--- config.mk ---
export PLATFORM = ihp-sg13g2
export DESIGN_NAME = fetch_queue
export DESIGN_NICKNAME = d
export VERILOG_FILES = /design/src/rtl/fetch_queue.sv
export SDC_FILE = /design/constraint.sdc
export NUM_CORES = 1
export LEC_CHECK = 0
export BUFFER_PORTS_ARGS = -buffer_cell sg13g2_buf_2
export CAP_MARGIN = 30
export CORE_AREA = 25 25 164 167
export DETAILED_ROUTE_END_ITERATION = 6
export DIE_AREA = 0 0 189 192
export PLACE_DENSITY = 0.91
export SETUP_SLACK_MARGIN = 0.05
export SYNTH_ARGS = -nofsm -noshare
export SYNTH_HDL_FRONTEND = slang
export SYNTH_SLANG_ARGS = --single-unit
--- constraint.sdc ---
create_clock -name clk -period 1.4 [get_ports clk]
set_input_delay 0.14 -clock clk [delete_from_list [all_inputs] [get_ports clk]]
set_output_delay 0.14 -clock clk [all_outputs]
set_load 0.03 [all_outputs]
--- src/rtl/fetch_queue.sv ---
// Instruction prefetch queue: issues sequential halfword fetches to the icache,
// buffers hits in a small flop FIFO and hands them to decode with their PCs.
module fetch_queue #(
  parameter int VA       = 16,
  parameter int DEPTH    = 2,
  parameter int RESET_PC = 0
) (
  input  logic                         clk,
  input  logic                         reset,
  input  logic                         redirect,
  input  logic [VA-2:0]                redirect_pc,
  output logic [VA-2:0]                fetch_pc,
  output logic                         fetch_req,
  input  logic                         fetch_hit,
  input  logic [15:0]                  fetch_ins,
  output logic [15:0]                  ins,
  output logic [VA-2:0]                ins_pc,
  output logic                         iready,
  input  logic                         take,
  output logic [$clog2(DEPTH+1)-1:0]   level
);
  localparam int PW = $clog2(DEPTH);
  localparam int LW = $clog2(DEPTH+1);
  localparam logic [VA-1:0] RST_ADDR = VA'(RESET_PC);
  localparam logic [LW-1:0] FULL     = LW'(DEPTH);

  logic [DEPTH-1:0][15:0]   q_ins;
  logic [DEPTH-1:0][VA-2:0] q_pc;
  logic [PW-1:0]            rd_ptr, wr_ptr, rd_nxt;
  logic [LW-1:0]            level_nxt;
  logic [15:0]              head_ins;
  logic [VA-2:0]            head_pc;
  logic                     enq, deq;

  // Gated on registered level only, so take never reaches the icache request.
  assign fetch_req = !reset && !redirect && (level != FULL);
  assign enq       = fetch_req && fetch_hit;
  assign deq       = take && iready;

  always_comb begin
    rd_nxt    = rd_ptr + PW'(deq);
    level_nxt = level + LW'(enq) - LW'(deq);
    head_ins  = q_ins[rd_nxt];
    head_pc   = q_pc[rd_nxt];
    // New head may be the entry landing this very cycle.
    if (enq && (wr_ptr == rd_nxt)) begin
      head_ins = fetch_ins;
      head_pc  = fetch_pc;
    end
  end

  always_ff @(posedge clk) begin
    if (enq) begin
      q_ins[wr_ptr] <= fetch_ins;
      q_pc[wr_ptr]  <= fetch_pc;
    end
  end

  always_ff @(posedge clk) begin
    if (reset) begin
      fetch_pc <= RST_ADDR[VA-1:1];
      rd_ptr   <= '0;
      wr_ptr   <= '0;
      level    <= '0;
      iready   <= 1'b0;
      ins      <= '0;
      ins_pc   <= '0;
    end else if (redirect) begin
      fetch_pc <= redirect_pc;
      rd_ptr   <= '0;
      wr_ptr   <= '0;
      level    <= '0;
      iready   <= 1'b0;
    end else begin
      if (enq) begin
        wr_ptr   <= wr_ptr + PW'(1);
        fetch_pc <= fetch_pc + (VA-1)'(1);
      end
      rd_ptr <= rd_nxt;
      level  <= level_nxt;
      iready <= (level_nxt != '0);
      // Output registers hold the last instruction once the queue runs dry.
      if (level_nxt != '0) begin
        ins    <= head_ins;
        ins_pc <= head_pc;
      end
    end
  end
endmodule

==> summary.md, run 1 <==
The run finished, with violations left. The final reports fail on fanout limit, setup timing. Combined global-route utilization of all metal layers: 11.9%.

The switching part of the total power works out to 21.7%. The capture point of the worst reg-to-reg path was ins[4]. After the last flow step, the layout net total stands at 982. The longest clock path from root to sink contains 3 buffers. The count of buffers added on input and output ports is 85. The time the worst path needs with I/O delays and setup works out to 1.46 ns. Prior to clock tree synthesis, the placed netlist has a worst setup slack of -0.150 ns. TritonCTS built the clock tree. The path with the worst hold slack has its endpoint at q_ins[7]. The run gives 79.4% as the share of the core filled with cells. The clock latency at the later pin of the worst-skew pair was 0.38 ns; the power share of the combinational group was 11.3%.

Synthesis instantiated 34 different standard cells from the library. For the part of the power in the clock network, the log shows 43.5%. For this block, the initial DRC count from the detailed router was 961. The first-pass GRT wire length was 48.7 mm; the Metal4 usage in global routing was 1.99%. The number of global-route vias before repair is 6,316, and the maximum number of pins on one net before global-route repair is 17. The startpoint of the worst register-to-register path is level[1]. The sequential cell fraction of total power is 45.2%, and the overall routed net length is 37.2 mm. Detailed placement finished with a half-perimeter wire length of 18.4 mm. Power spread over the standard cell area amounts to 741 nW/µm². Across the placement rows, the number of tap cells is 0. Synthesis inferred 113 register bits. The startpoint class of the critical path was a register. The number of antenna violations at the first check in global routing is 0. Leading area contributor after synthesis: sg13g2_dfrbpq_1.

Type of the most critical hold path: in2reg. The run gives 49 as the number of CTS-inserted buffers. The first detailed-routing pass took 5 iterations. Of the cells placed in the final design, the portion with a size suffix greater than 1 is 22.6%. The most used flip-flop cell after synthesis is sg13g2_dfrbpq_1. Max-cap violation count: 0.

The analysis attributes to cell leakage a power of 411 nW. The tools report the weighted congestion reported at the end of routability-driven placement as 0.522. The cell area that synthesis handed to floorplanning was 11,000 µm². The synthesized design devotes to its leading area cell type 50.2% of total area.

Across all hold checks on the routed design, the worst slack comes to 0.0182 ns. Adding up every negative setup slack in the final design gives -0.0860 ns. The run gives 837 as the number of placed instances, taps included. The most used routing layer in global routing is Metal2. Ranked by instance count, the synthesized netlist is headed by sg13g2_dfrbpq_1 (113), sg13g2_o21ai_1 (95), sg13g2_nand3b_1 (63). The clock tree synthesis step divided the H-tree into 5 levels. The final period utilization was 104%. Maximum VDD drop: 11.3 mV. Dividing the detail-routed wire length by the instance count gives 38.8 µm. Count of endpoints failing hold in the final timing report: 0. The startpoint-to-endpoint class of the critical path is reg2reg. Worst setup skew after layout: 0.0107 ns. The largest fanout on the critical path works out to 8. Traced cell by cell, the critical path runs through nand2b_2 -> nand4_1 -> buf_2 -> buf_1 -> buf_2 -> nand3b_1 -> nand3_1 -> o21ai_1.

Sorting the synthesized cells by area gives the leading types as sg13g2_dfrbpq_1 (50%), sg13g2_mux2_1 (9.0%), sg13g2_o21ai_1 (7.8%), sg13g2_nand3b_1 (7.3%), sg13g2_nand2_1 (2.8%). For the worst flop-to-flop path, the logic depth is 8. The global-route congestion overflow total was 0. The cell with the largest stage delay on the worst path was sg13g2_dfrbpq_2.

The post-layout instance count excluding filler cells was 959; the gate count of the mapped netlist was 607. Counting instances, the worst hold path has a depth of 2. The largest single stage delay on the critical path is 0.24 ns. Setup repair after global routing could not meet its margin everywhere. The logs give -0.0577 ns for the post-layout worst setup margin and 50.2% for the register area share after synthesis.

In the global route stage, Metal3 resource usage came out at 16.2%. In the routed layout, each cell is associated on average with a via count of 7.30. The logs give 37 for the number of standard-cell rows in the floorplan and 57.1% for the initial standard-cell utilization of the core. The antenna diode count is 0, and the die outline width is 189 µm.

In the post-synthesis netlist, the cell with the most instances is sg13g2_dfrbpq_1. The count of warnings emitted by yosys is 1. In the global route stage, Metal2 resource usage came out at 31.8%. The run gives 0.00891 W as the cell internal power dissipation. The launch instance of the worst min-delay path is fetch_ins[7].

The switching power came out at 0.00247 W. The count of nets left with antenna violations once routing finished came out at 0. From synthesis to final layout, the design area changed by 39.1%. For the pin with the worst max-slew slack, the measured transition is 0.366 ns.

For the remaining routing DRC violations, the log shows 0. The cell that appears most often on the critical path is sg13g2_buf_2. The floorplan step defined a core boundary enclosing 19,300 µm². The die covers 36,300 µm². For the data arrival time at the worst-slack endpoint, the log shows 1.67 ns.

The run gives 86 as the number of top-level pins. Number of pins with negative max-slew slack in the final report: 0. Cell at the root of the clock tree: sg13g2_buf_8.

In this run the mean area of a mapped cell was 18.2 µm². The die boundary height works out to 192 µm. The run gives 1 as the number of max-fanout violations in the final report. The routed layout has 6,999 vias. The tree built by TritonCTS fans out to 113 sinks. Data on the critical path is required at its endpoint by 1.61 ns. The final-report setup violation count was 3; the reg2reg setup slack was -0.06 ns. The clock slew seen by the registers of the worst setup and hold paths is 0.03 ns. Based on the critical path, the design can be clocked at up to 0.686 GHz.

The headroom to the max-slew limit is 85.4%. The worst setup path is captured at a register.
==> kinds of logic (layout without fill, tap and decap cells) <==
kind of cell | Yosys count | in the layout | share of synthesized area, %
compound gates | 128 | 128 | 11.4
buf+inv | 78 | 318 | 6.66
simple gates | 210 | 210 | 19.8
flops | 113 | 113 | 50.2
other cells | 1 | 113 | 0.0658
mux | 55 | 55 | 9.04
xor+xnor | 22 | 22 | 2.89
==> stage by stage <==
step	cell area [µm²]	power (W)
after floorplan	11800	0.00578
after global placement	12700	0.00604
after detailed placement	12700	0.00611
after CTS	14900	0.0110
after global routing	15300	0.0116
final	15300	0.0114
==> power by group through the flow <==
| stage | clock network [W] | registers [W] | logic [W] |
|---|---|---|---|
| global placement | 0 | 0.00509 | 0.000945 |
| floorplan | 0 | 0.00514 | 0.000640 |
| detailed placement | 0 | 0.00512 | 0.000991 |
| finish | 0.00495 | 0.00514 | 0.00129 |
| global route | 0.00507 | 0.00516 | 0.00135 |
| CTS | 0.00481 | 0.00510 | 0.00110 |
==> worst max-delay path by stage <==
| stage | from | endpoint | cells after the start |
|---|---|---|---|
| floorplan | level[0] | fetch_pc[10] | 8 |
| global placement | take | ins_pc[6] | 8 |
| detailed placement | take | ins[4] | 8 |
| CTS | iready | ins_pc[1] | 7 |
| global route | wr_ptr | ins[4] | 8 |
| finish | level[1] | ins[4] | 8 |
==> cell type report <==
type	count	area, µm²
flip-flops and latches	113	5540
multi-input cells	415	4790
fillers	611	3990
repair buffers	234	2500
clock buffers	49	1500
tie cells	113	820
inverters	20	111
clock inverters	15	81.6
==> cells in the final DEF (no fill, tap or decap), types with 15 or more instances in the layout <==
cell / instances
sg13g2_buf_2: 117
sg13g2_tiehi: 113
sg13g2_dfrbpq_1: 109
sg13g2_o21ai_1: 95
sg13g2_nand3b_1: 63
sg13g2_buf_1: 63
sg13g2_mux2_1: 54
sg13g2_nand2_1: 43
sg13g2_buf_8: 42
sg13g2_inv_1: 34
sg13g2_dlygate4sd3_1: 29
sg13g2_nand4_1: 19
sg13g2_nand3_1: 19
sg13g2_xnor2_1: 19
sg13g2_buf_16: 18
sg13g2_and2_1: 17
sg13g2_a221oi_1: 16
sg13g2_a21oi_1: 15
==> flip-flops by register name, indices dropped and copies added, names as in the netlist <==
register,flops
fetch_pc,15
ins_pc,15
rd_ptr,1
iready,1
ins,16
q_pc,30
q_ins,32
level,2
wr_ptr,1
==> critical path, delay by kind of cell, from the launching register on <==
kind                   cells  cell delay, ns
AO/OA/AOI/OAI              1            0.17
flip-flops                 1            0.24
buffers and inverters      3            0.42
AND/OR/NAND/NOR            4            0.47
==> timing repair <==
action	in CTS	in global routing
setup buffers	7	25
pin swaps	4	31
gates resized for setup	13	68
endpoints found under the hold margin	40	0
hold buffers	29	0
endpoints found under the setup margin	48	82
==> metal layers <==
metal	part of all wire, %	wire [µm]
Metal2	44	16400
Metal4	17	6160
Metal5	0.50	185
Metal3	39	14500
Note: power is estimated with default switching activity, not from simulation.
==> run 2, diff against run 1 <==
- CORE_AREA: 25 25 164 167 -> 25 25 139 198
- DIE_AREA: 0 0 189 192 -> 0 0 164 223
==> run 2 against run 1 <==
The flow still finishes with violations (fanout limit, setup timing). Combinational power shrank 5%. Count of clock-buffer cells in the layout unchanged. Clock power down 2%. Flip-flop and latch count unchanged. Critical endpoint is now ins[9]. Highest routed layer unchanged.
==> summary.md, run 2 (synthesized netlist as in run 1, its figures left out) <==
The flow ran to the end, but the final reports show violations. The checks that failed: fanout limit, setup timing. The tools report the area occupied by multi-input gates as 4780 µm² (-0.11%). The tools report the switching power as 0.00226 W (-8.6%). The post-layout worst setup margin is -0.0704 ns (-0.0127 ns), and the overall routed net length is 31.6 mm (-15%). The via count was 6,474 (-7.5%); the overall power of the completed layout was 0.0112 W (-1.9%). The routed length on Metal3 is 11.3 mm (-22%).

The average detailed-routed wire length per instance was 32.9 µm (-15%); the number of top-level pins was 86 (unchanged). q_ins holds more flip-flops than any other register. The startpoint-to-endpoint class of the critical path was reg2reg. The type of the most critical hold path was in2reg. The maximum buffer depth of the clock tree is 3 (unchanged). STA classifies the critical path endpoint as a register. The leakage power is 405 nW (-1.4%). The power per cell area was 730 nW/µm² (-1.6%).

The fraction of layout cells with a size suffix above 1 is 21.8% (-0.83 points), and the sum of routed wire segments on Metal2 is 15.5 mm (-5.6%). The logs give 0 (unchanged) for the global-route congestion overflow total and 0 (unchanged) for the number of antenna violations at the first check in global routing. The largest fanout on the critical path is 6 (-2), and the first-pass iteration count of the detailed router is 5 (unchanged).

The logs give 5540 µm² (about the same) for the total area of sequential cells and 45.8% (+0.6 points) for the sequential cell fraction of total power. The Metal4 layer wire length in the routed design came out at 4.76 mm (-23%). The final period utilization is 105% (+0.91 points), and the die outline width is 164 µm (-13%). The number of flip-flops under the largest register name works out to 32 (unchanged).

The worst register-to-register path ends at ins[9]. The max-cap violation count came out at 0 (unchanged). The via density per instance is 6.75 (-7.5%), and the area of the placeable core is 19,300 µm² (-0.34%).

The worst hold path terminates at fetch_pc[12]. The top cell types in the final layout, fill and taps aside, are sg13g2_buf_2 (114), sg13g2_tiehi (113), sg13g2_dfrbpq_1 (111). The logs give 10.9% (-0.4 points) for the power share of the combinational group and 43.3% (-0.2 points) for the part of the power in the clock network. Critical path required time: 1.61 ns (about the same). The clock latency at the later pin of the worst-skew pair was 0.37 ns (about the same); the number of fillers in the final layout was 640 (+4.7%). The tools report the number of CTS-inserted buffers as 49 (unchanged). The leading cell type in the layout, fill and taps excluded was sg13g2_buf_2. Startpoint class of the critical path: a register.

The launch instance of the worst min-delay path is redirect_pc[12]. Total number of tap cells: 0 (unchanged). The highest routing layer actually used is Metal5. The clock slew seen by the registers of the worst setup and hold paths was 0.03 ns (about the same). The combined global-route utilization of all metal layers was 11.2% (-0.74 points). The headroom to the max-slew limit is 89.0% (+3.6 points), and the post-route antenna net violation count is 0 (unchanged). The switching part of the total power is 20.2% (-1.5 points), and the HPWL reported at the end of detailed placement is 18.7 mm (+1.8%). The area of the die is 36,600 µm² (+0.78%), and the first-pass GRT wire length is 45.0 mm (-7.5%). The number of buffer cells added on primary ports was 85 (unchanged); the antenna diode count was 0 (unchanged). TritonCTS built the clock tree. The final setup TNS was -0.297 ns (-0.211 ns).

Initial standard-cell utilization of the core: 57.3% (+0.19 points). The number of nets in the layout is 982 (unchanged), and the reg2reg setup slack is -0.07 ns (about the same). The number of global-route vias before repair is 6,137 (-2.8%), and the time the worst path needs with I/O delays and setup is 1.47 ns (+0.0127 ns). Startpoint of the worst register-to-register path: iready. The number of cells traversed by the worst hold path was 3 (+1).

The run gives 8 (+5) as the final-report setup violation count. For the number of standard-cell rows in the floorplan, the log shows 45 (+22%). The length in cells of the worst reg-to-reg path is 7 (-1). Actual transition at the worst max-transition pin: 0.276 ns (-0.0904 ns).

The cell internal power dissipation was 0.00890 W (-0.11%). Cell at the root of the clock tree: sg13g2_buf_8. The run gives 1.68 ns (about the same) as the data arrival time at the worst-slack endpoint.

Weighted congestion reported at the end of routability-driven placement: 0.540 (+3.4%). The peak clock frequency supported by timing is 0.680 GHz (-0.87%). Count of endpoints failing hold in the final timing report: 0 (unchanged). The run gives 727 (-24%) as the violation count after the first detailed-routing iteration. The area growth from synthesis to layout is 38.6%. Number of max-fanout violations in the final report: 1 (unchanged). The largest registers in the layout are q_ins x32, q_pc x30, ins x16. The tools report the maximum VDD drop as 14.6 mV (+30%). For the remaining routing DRC violations, the log shows 0 (unchanged). Worst hold slack across all endpoints: 0.0446 ns (+0.0264 ns). The number of pins with negative max-slew slack in the final report is 0 (unchanged). The run gives 5 (unchanged) as the total number of H-tree levels.

Setup repair after global routing could not meet its margin everywhere. The die boundary height is 223 µm (+16%). Worst setup skew after layout: 0.0127 ns (+0.00200 ns). The tools report the maximum number of pins on one net before global-route repair as 17 (unchanged). For the clock sink total, the log shows 113 (unchanged).
-- run 2: worst max-delay path by stage --
stage,from,endpoint,depth (start not counted)
after global routing,iready,ins[9],7
after global placement,redirect,ins[4],6
after detailed placement,iready,ins_pc[4],7
after floorplan,level[0],fetch_pc[10],8
after CTS,iready,ins_pc[4],7
final,iready,ins[9],7
-- run 2: what timing repair did --
| action | 4_1_cts | 5_1_grt |
|---|---|---|
| setup buffers | 15 | 12 |
| gates resized for setup | 13 | 26 |
| hold buffers | 29 | 0 |
| setup endpoints to repair | 43 | 40 |
| hold endpoints to repair | 44 | 0 |
| pin swaps | 8 | 13 |
-- run 2: routing by layer --
layer / GRT usage (%) / vias to the layer above
Metal3: 14.2 / 596
Metal5: 0 / -
Metal4: 2.69 / 14
Metal2: 30.1 / 3033
Metal1: - / 2831
-- run 2: area by class of cell --
type	instances	area share (%)
repair buffers	234	16.0
tie cells	113	5.36
flip-flops and latches	113	36.2
multi-input cells	415	31.3
clock inverters	15	0.534
inverters	20	0.724
clock buffers	49	9.84
-- run 2: power by group through the flow --
| stage | clock network, W | registers, W | logic, W |
|---|---|---|---|
| 5_1_grt | 0.00501 | 0.00513 | 0.00130 |
| 2_1_floorplan | 0 | 0.00514 | 0.000640 |
| 6_report | 0.00483 | 0.00511 | 0.00122 |
| 4_1_cts | 0.00477 | 0.00508 | 0.00111 |
| 3_3_place_gp | 0 | 0.00508 | 0.000971 |
| 3_5_place_dp | 0 | 0.00511 | 0.00101 |
-- run 2: critical path, cell delays in order (launching register included) --
cell	delay (ns)
sg13g2_dfrbpq_2	0.19
sg13g2_nand2_2	0.11
sg13g2_xnor2_1	0.16
sg13g2_a221oi_1	0.30
sg13g2_buf_2	0.20
sg13g2_buf_1	0.09
sg13g2_nand3_1	0.11
sg13g2_o21ai_1	0.16
-- run 2: stage by stage --
stage	utilization [%]	cells	area (µm²)	setup WS, ns
after floorplan	-	719	11800	0.124
after global placement	66.6	839	12800	0.0588
after detailed placement	66.6	839	12800	-0.0116
after CTS	78.1	947	15100	0.0386
after global routing	79.4	959	15300	-0.147
final	79.4	959	15300	-0.0704
==> run 3, diff against run 2 <==
- CORE_AREA: 25 25 139 198 -> 25 25 137 196
- DIE_AREA: 0 0 164 223 -> 0 0 162 221
- HOLD_SLACK_MARGIN: default -> 0.1
- PLACE_DENSITY: 0.91 -> 0.93
- clock period: 1.4 -> 1.75 ns (I/O delays scaled with it)
==> run 3 against run 2 <==
The flow finishes with violations (fanout limit). Critical path type is now in2reg. Global-route usage decreased by 0.14 points. Largest cell class unchanged. Sequential power decreased by 20%. First-iteration DRC count decreased by 8.4%. Final cell count decreased by 4.6%. Core utilization decreased by 0.098 points. Wire length decreased by 8.5%. Die area decreased by 2.1%. Via count decreased by 4.7%.
==> summary.md, run 3 (synthesized netlist as in run 1, its figures left out) <==
TritonCTS built the clock tree. The number of flip-flops under the largest register name is 32 (unchanged). STA classifies the critical path startpoint as a primary input. For the number of antenna violations at the first check in global routing, the log shows 0 (unchanged). Number of buffer cells added on primary ports: 85 (unchanged). From synthesis to final layout, the design area changed by 33.0%. For the via count, the log shows 6,169 (-4.7%).

The share of the core filled with cells is 79.3% (-0.098 points). The number of standard-cell rows in the floorplan came out at 44 (-2.2%). The die outline width came out at 162 µm (-1.2%).

The die boundary height is 221 µm (-0.90%). The area of placed instances was 12,600 µm² (-1.9%). The tools report the number of global-route vias before repair as 5,902 (-3.8%). The tools report the number of CTS-inserted buffers as 49 (unchanged). For the number of max-fanout violations in the final report, the log shows 1 (unchanged). The tools report the first-pass iteration count of the detailed router as 4 (-1).

The leakage power is 388 nW (-4.2%). The first-pass GRT wire length is 44.2 mm (-1.8%). The design area was 14,700 µm² (-4.0%); the area occupied by multi-input gates was 4760 µm² (-0.57%). Combined global-route utilization of all metal layers: 11.1% (-0.14 points). The run gives 0 ns (+0.297 ns) as the final setup TNS. The clock slew seen by the registers of the worst setup and hold paths was 0.03 ns (about the same).

The data arrival time at the worst-slack endpoint was 1.86 ns (+0.18 ns); the area of the placeable core was 18,500 µm² (-3.9%). In the layout the commonest cells are sg13g2_dfrbpq_1 (113), sg13g2_tiehi (113), sg13g2_o21ai_1 (95), sg13g2_buf_2 (95), sg13g2_nand3b_1 (63). The number of pins with negative max-slew slack in the final report is 0 (unchanged). The number of fillers in the final layout was 598 (-6.6%); the maximum cell stage delay along the critical path was 0.37 ns (+0.07 ns). The most numerous cell type found on the critical path is sg13g2_buf_1. The logs give 0 (unchanged) for the count of endpoints failing hold in the final timing report and 10.5 mV (-28%) for the maximum VDD drop. The total number of tap cells was 0 (unchanged). The time the worst path needs with I/O delays and setup was 1.63 ns. The length in cells of the worst reg-to-reg path works out to 7 (unchanged). The worst setup path is of the in2reg kind.

The number of cells traversed by the worst hold path came out at 3 (unchanged). Walking the worst path, the cells encountered are dlygate4sd3_1 -> buf_2 -> nor2_2 -> buf_1 -> nand3_1 -> buf_1 -> buf_1 -> nor3_1 -> o21ai_1. The via density per instance was 6.74 (-0.13%).

Setup repair after global routing left no endpoint under its margin. Weighted congestion reported at the end of routability-driven placement: 0.525 (-2.9%). The worst setup skew after layout was 0.0109 ns (-0.00184 ns). The run gives 35,800 µm² (-2.1%) as the area of the die. Timing would allow up to 0.612 GHz. The run finished, with violations left. The fraction of layout cells with a size suffix above 1 works out to 18.0% (-3.8 points). The clock sink total was 113 (unchanged); the global-route congestion overflow total was 0 (unchanged). The largest fanout on the critical path is 7 (+1).

The number of nets in the layout is 938 (-4.5%), and the total area of sequential cells is 5540 µm² (about the same). The max-cap violation count was 0 (unchanged). The tools report the maximum buffer depth of the clock tree as 3 (unchanged). In this run the worst hold path is classified as in2reg. The remaining routing DRC violations is 0 (unchanged). Power per cell area: 602 nW/µm² (-17%). The checks that failed: fanout limit. The overall routed net length is 28.9 mm (-8.5%).

q_ins holds more flip-flops than any other register. The post-route antenna net violation count was 0 (unchanged). The slowest stage of the critical path belongs to the cell sg13g2_dlygate4sd3_1. The final-report setup violation count is 0 (-8).

The violation count after the first detailed-routing iteration was 666 (-8.4%). The average detailed-routed wire length per instance was 31.6 µm (-4.1%); the number of top-level pins was 86 (unchanged). The run gives 17 (unchanged) as the maximum number of pins on one net before global-route repair. The actual transition at the worst max-transition pin works out to 0.456 ns (+0.180 ns). The tools report the initial standard-cell utilization of the core as 59.6% (+2.3 points). The run gives 0 (unchanged) as the antenna diode count.

Final period utilization: 93.3%. The tools report the total number of H-tree levels as 5 (unchanged). The worst setup path is captured at a register. CTS placed an instance of sg13g2_buf_8 at the clock tree root.

The quantity of gates resized following cts is 0 (-13), and the HPWL reported at the end of detailed placement is 18.3 mm (-2.4%). The tools report the clock latency at the later pin of the worst-skew pair as 0.37 ns (about the same). The critical path required time came out at 1.98 ns (+0.37 ns).

In the final layout, the registers with the most flip-flops are q_ins x32, q_pc x30, ins x16. The headroom to the max-slew limit came out at 81.8% (-7.2 points).
## run 3: cell count changes in the layout (fill, tap and decap cells not counted), sizes merged
cell	change
dlygate4sd3	+2
buf	-46
## run 3: critical path: cells and delay by family
kind | cells | cell delay (ns)
AO/OA/AOI/OAI | 1 | 0.12
AND/OR/NAND/NOR | 3 | 0.52
buffers and inverters | 5 | 1.05
## run 3: timing repair
item | in CTS | in global routing
setup endpoints to repair | 0 | 1
hold endpoints to repair | 60 | 1
setup buffers | 0 | 0
hold buffers | 30 | 1
## run 3: worst paths after layout
kind	from	to	slack, ns
max	reset	ins[4]	0.12
min reg2reg	q_pc[12]	q_pc[12]	0.28
max reg2reg	level[0]	ins_pc[5]	0.15
min	redirect	wr_ptr	0.15
## run 3: final cells by class
cell class                 count  area share [%]
inverter                      20           0.754
clock inverter                15           0.556
clock buffer                  49            10.2
multi-input combinational    415            32.4
timing repair buffer         190            12.7
sequential                   113            37.7
tie                          113            5.59
## run 3: metrics by stage
stage          std cells  power [W]  hold WS [ns]  worst slack (ns)
3_5_place_dp         820    0.00488         0.282             0.225
6_report             915    0.00884         0.149             0.117
5_1_grt              915    0.00907         0.129            0.0380
4_1_cts              914    0.00877         0.113             0.164
2_1_floorplan        719    0.00463         0.262             0.474
3_3_place_gp         820    0.00483         0.272             0.297
## run 3: where the power goes
group	switching, W	internal [W]
registers	0.000146	0.00393
clock network	0.00114	0.00273
logic	0.000482	0.000406
## run 3: per-layer routing
layer	up-vias	global-route usage [%]	routed length [µm]
Metal5	-	0	38
Metal4	6	1.47	3270
Metal3	481	14.3	10700
Metal2	2928	30.5	14900
Metal1	2754	-	-
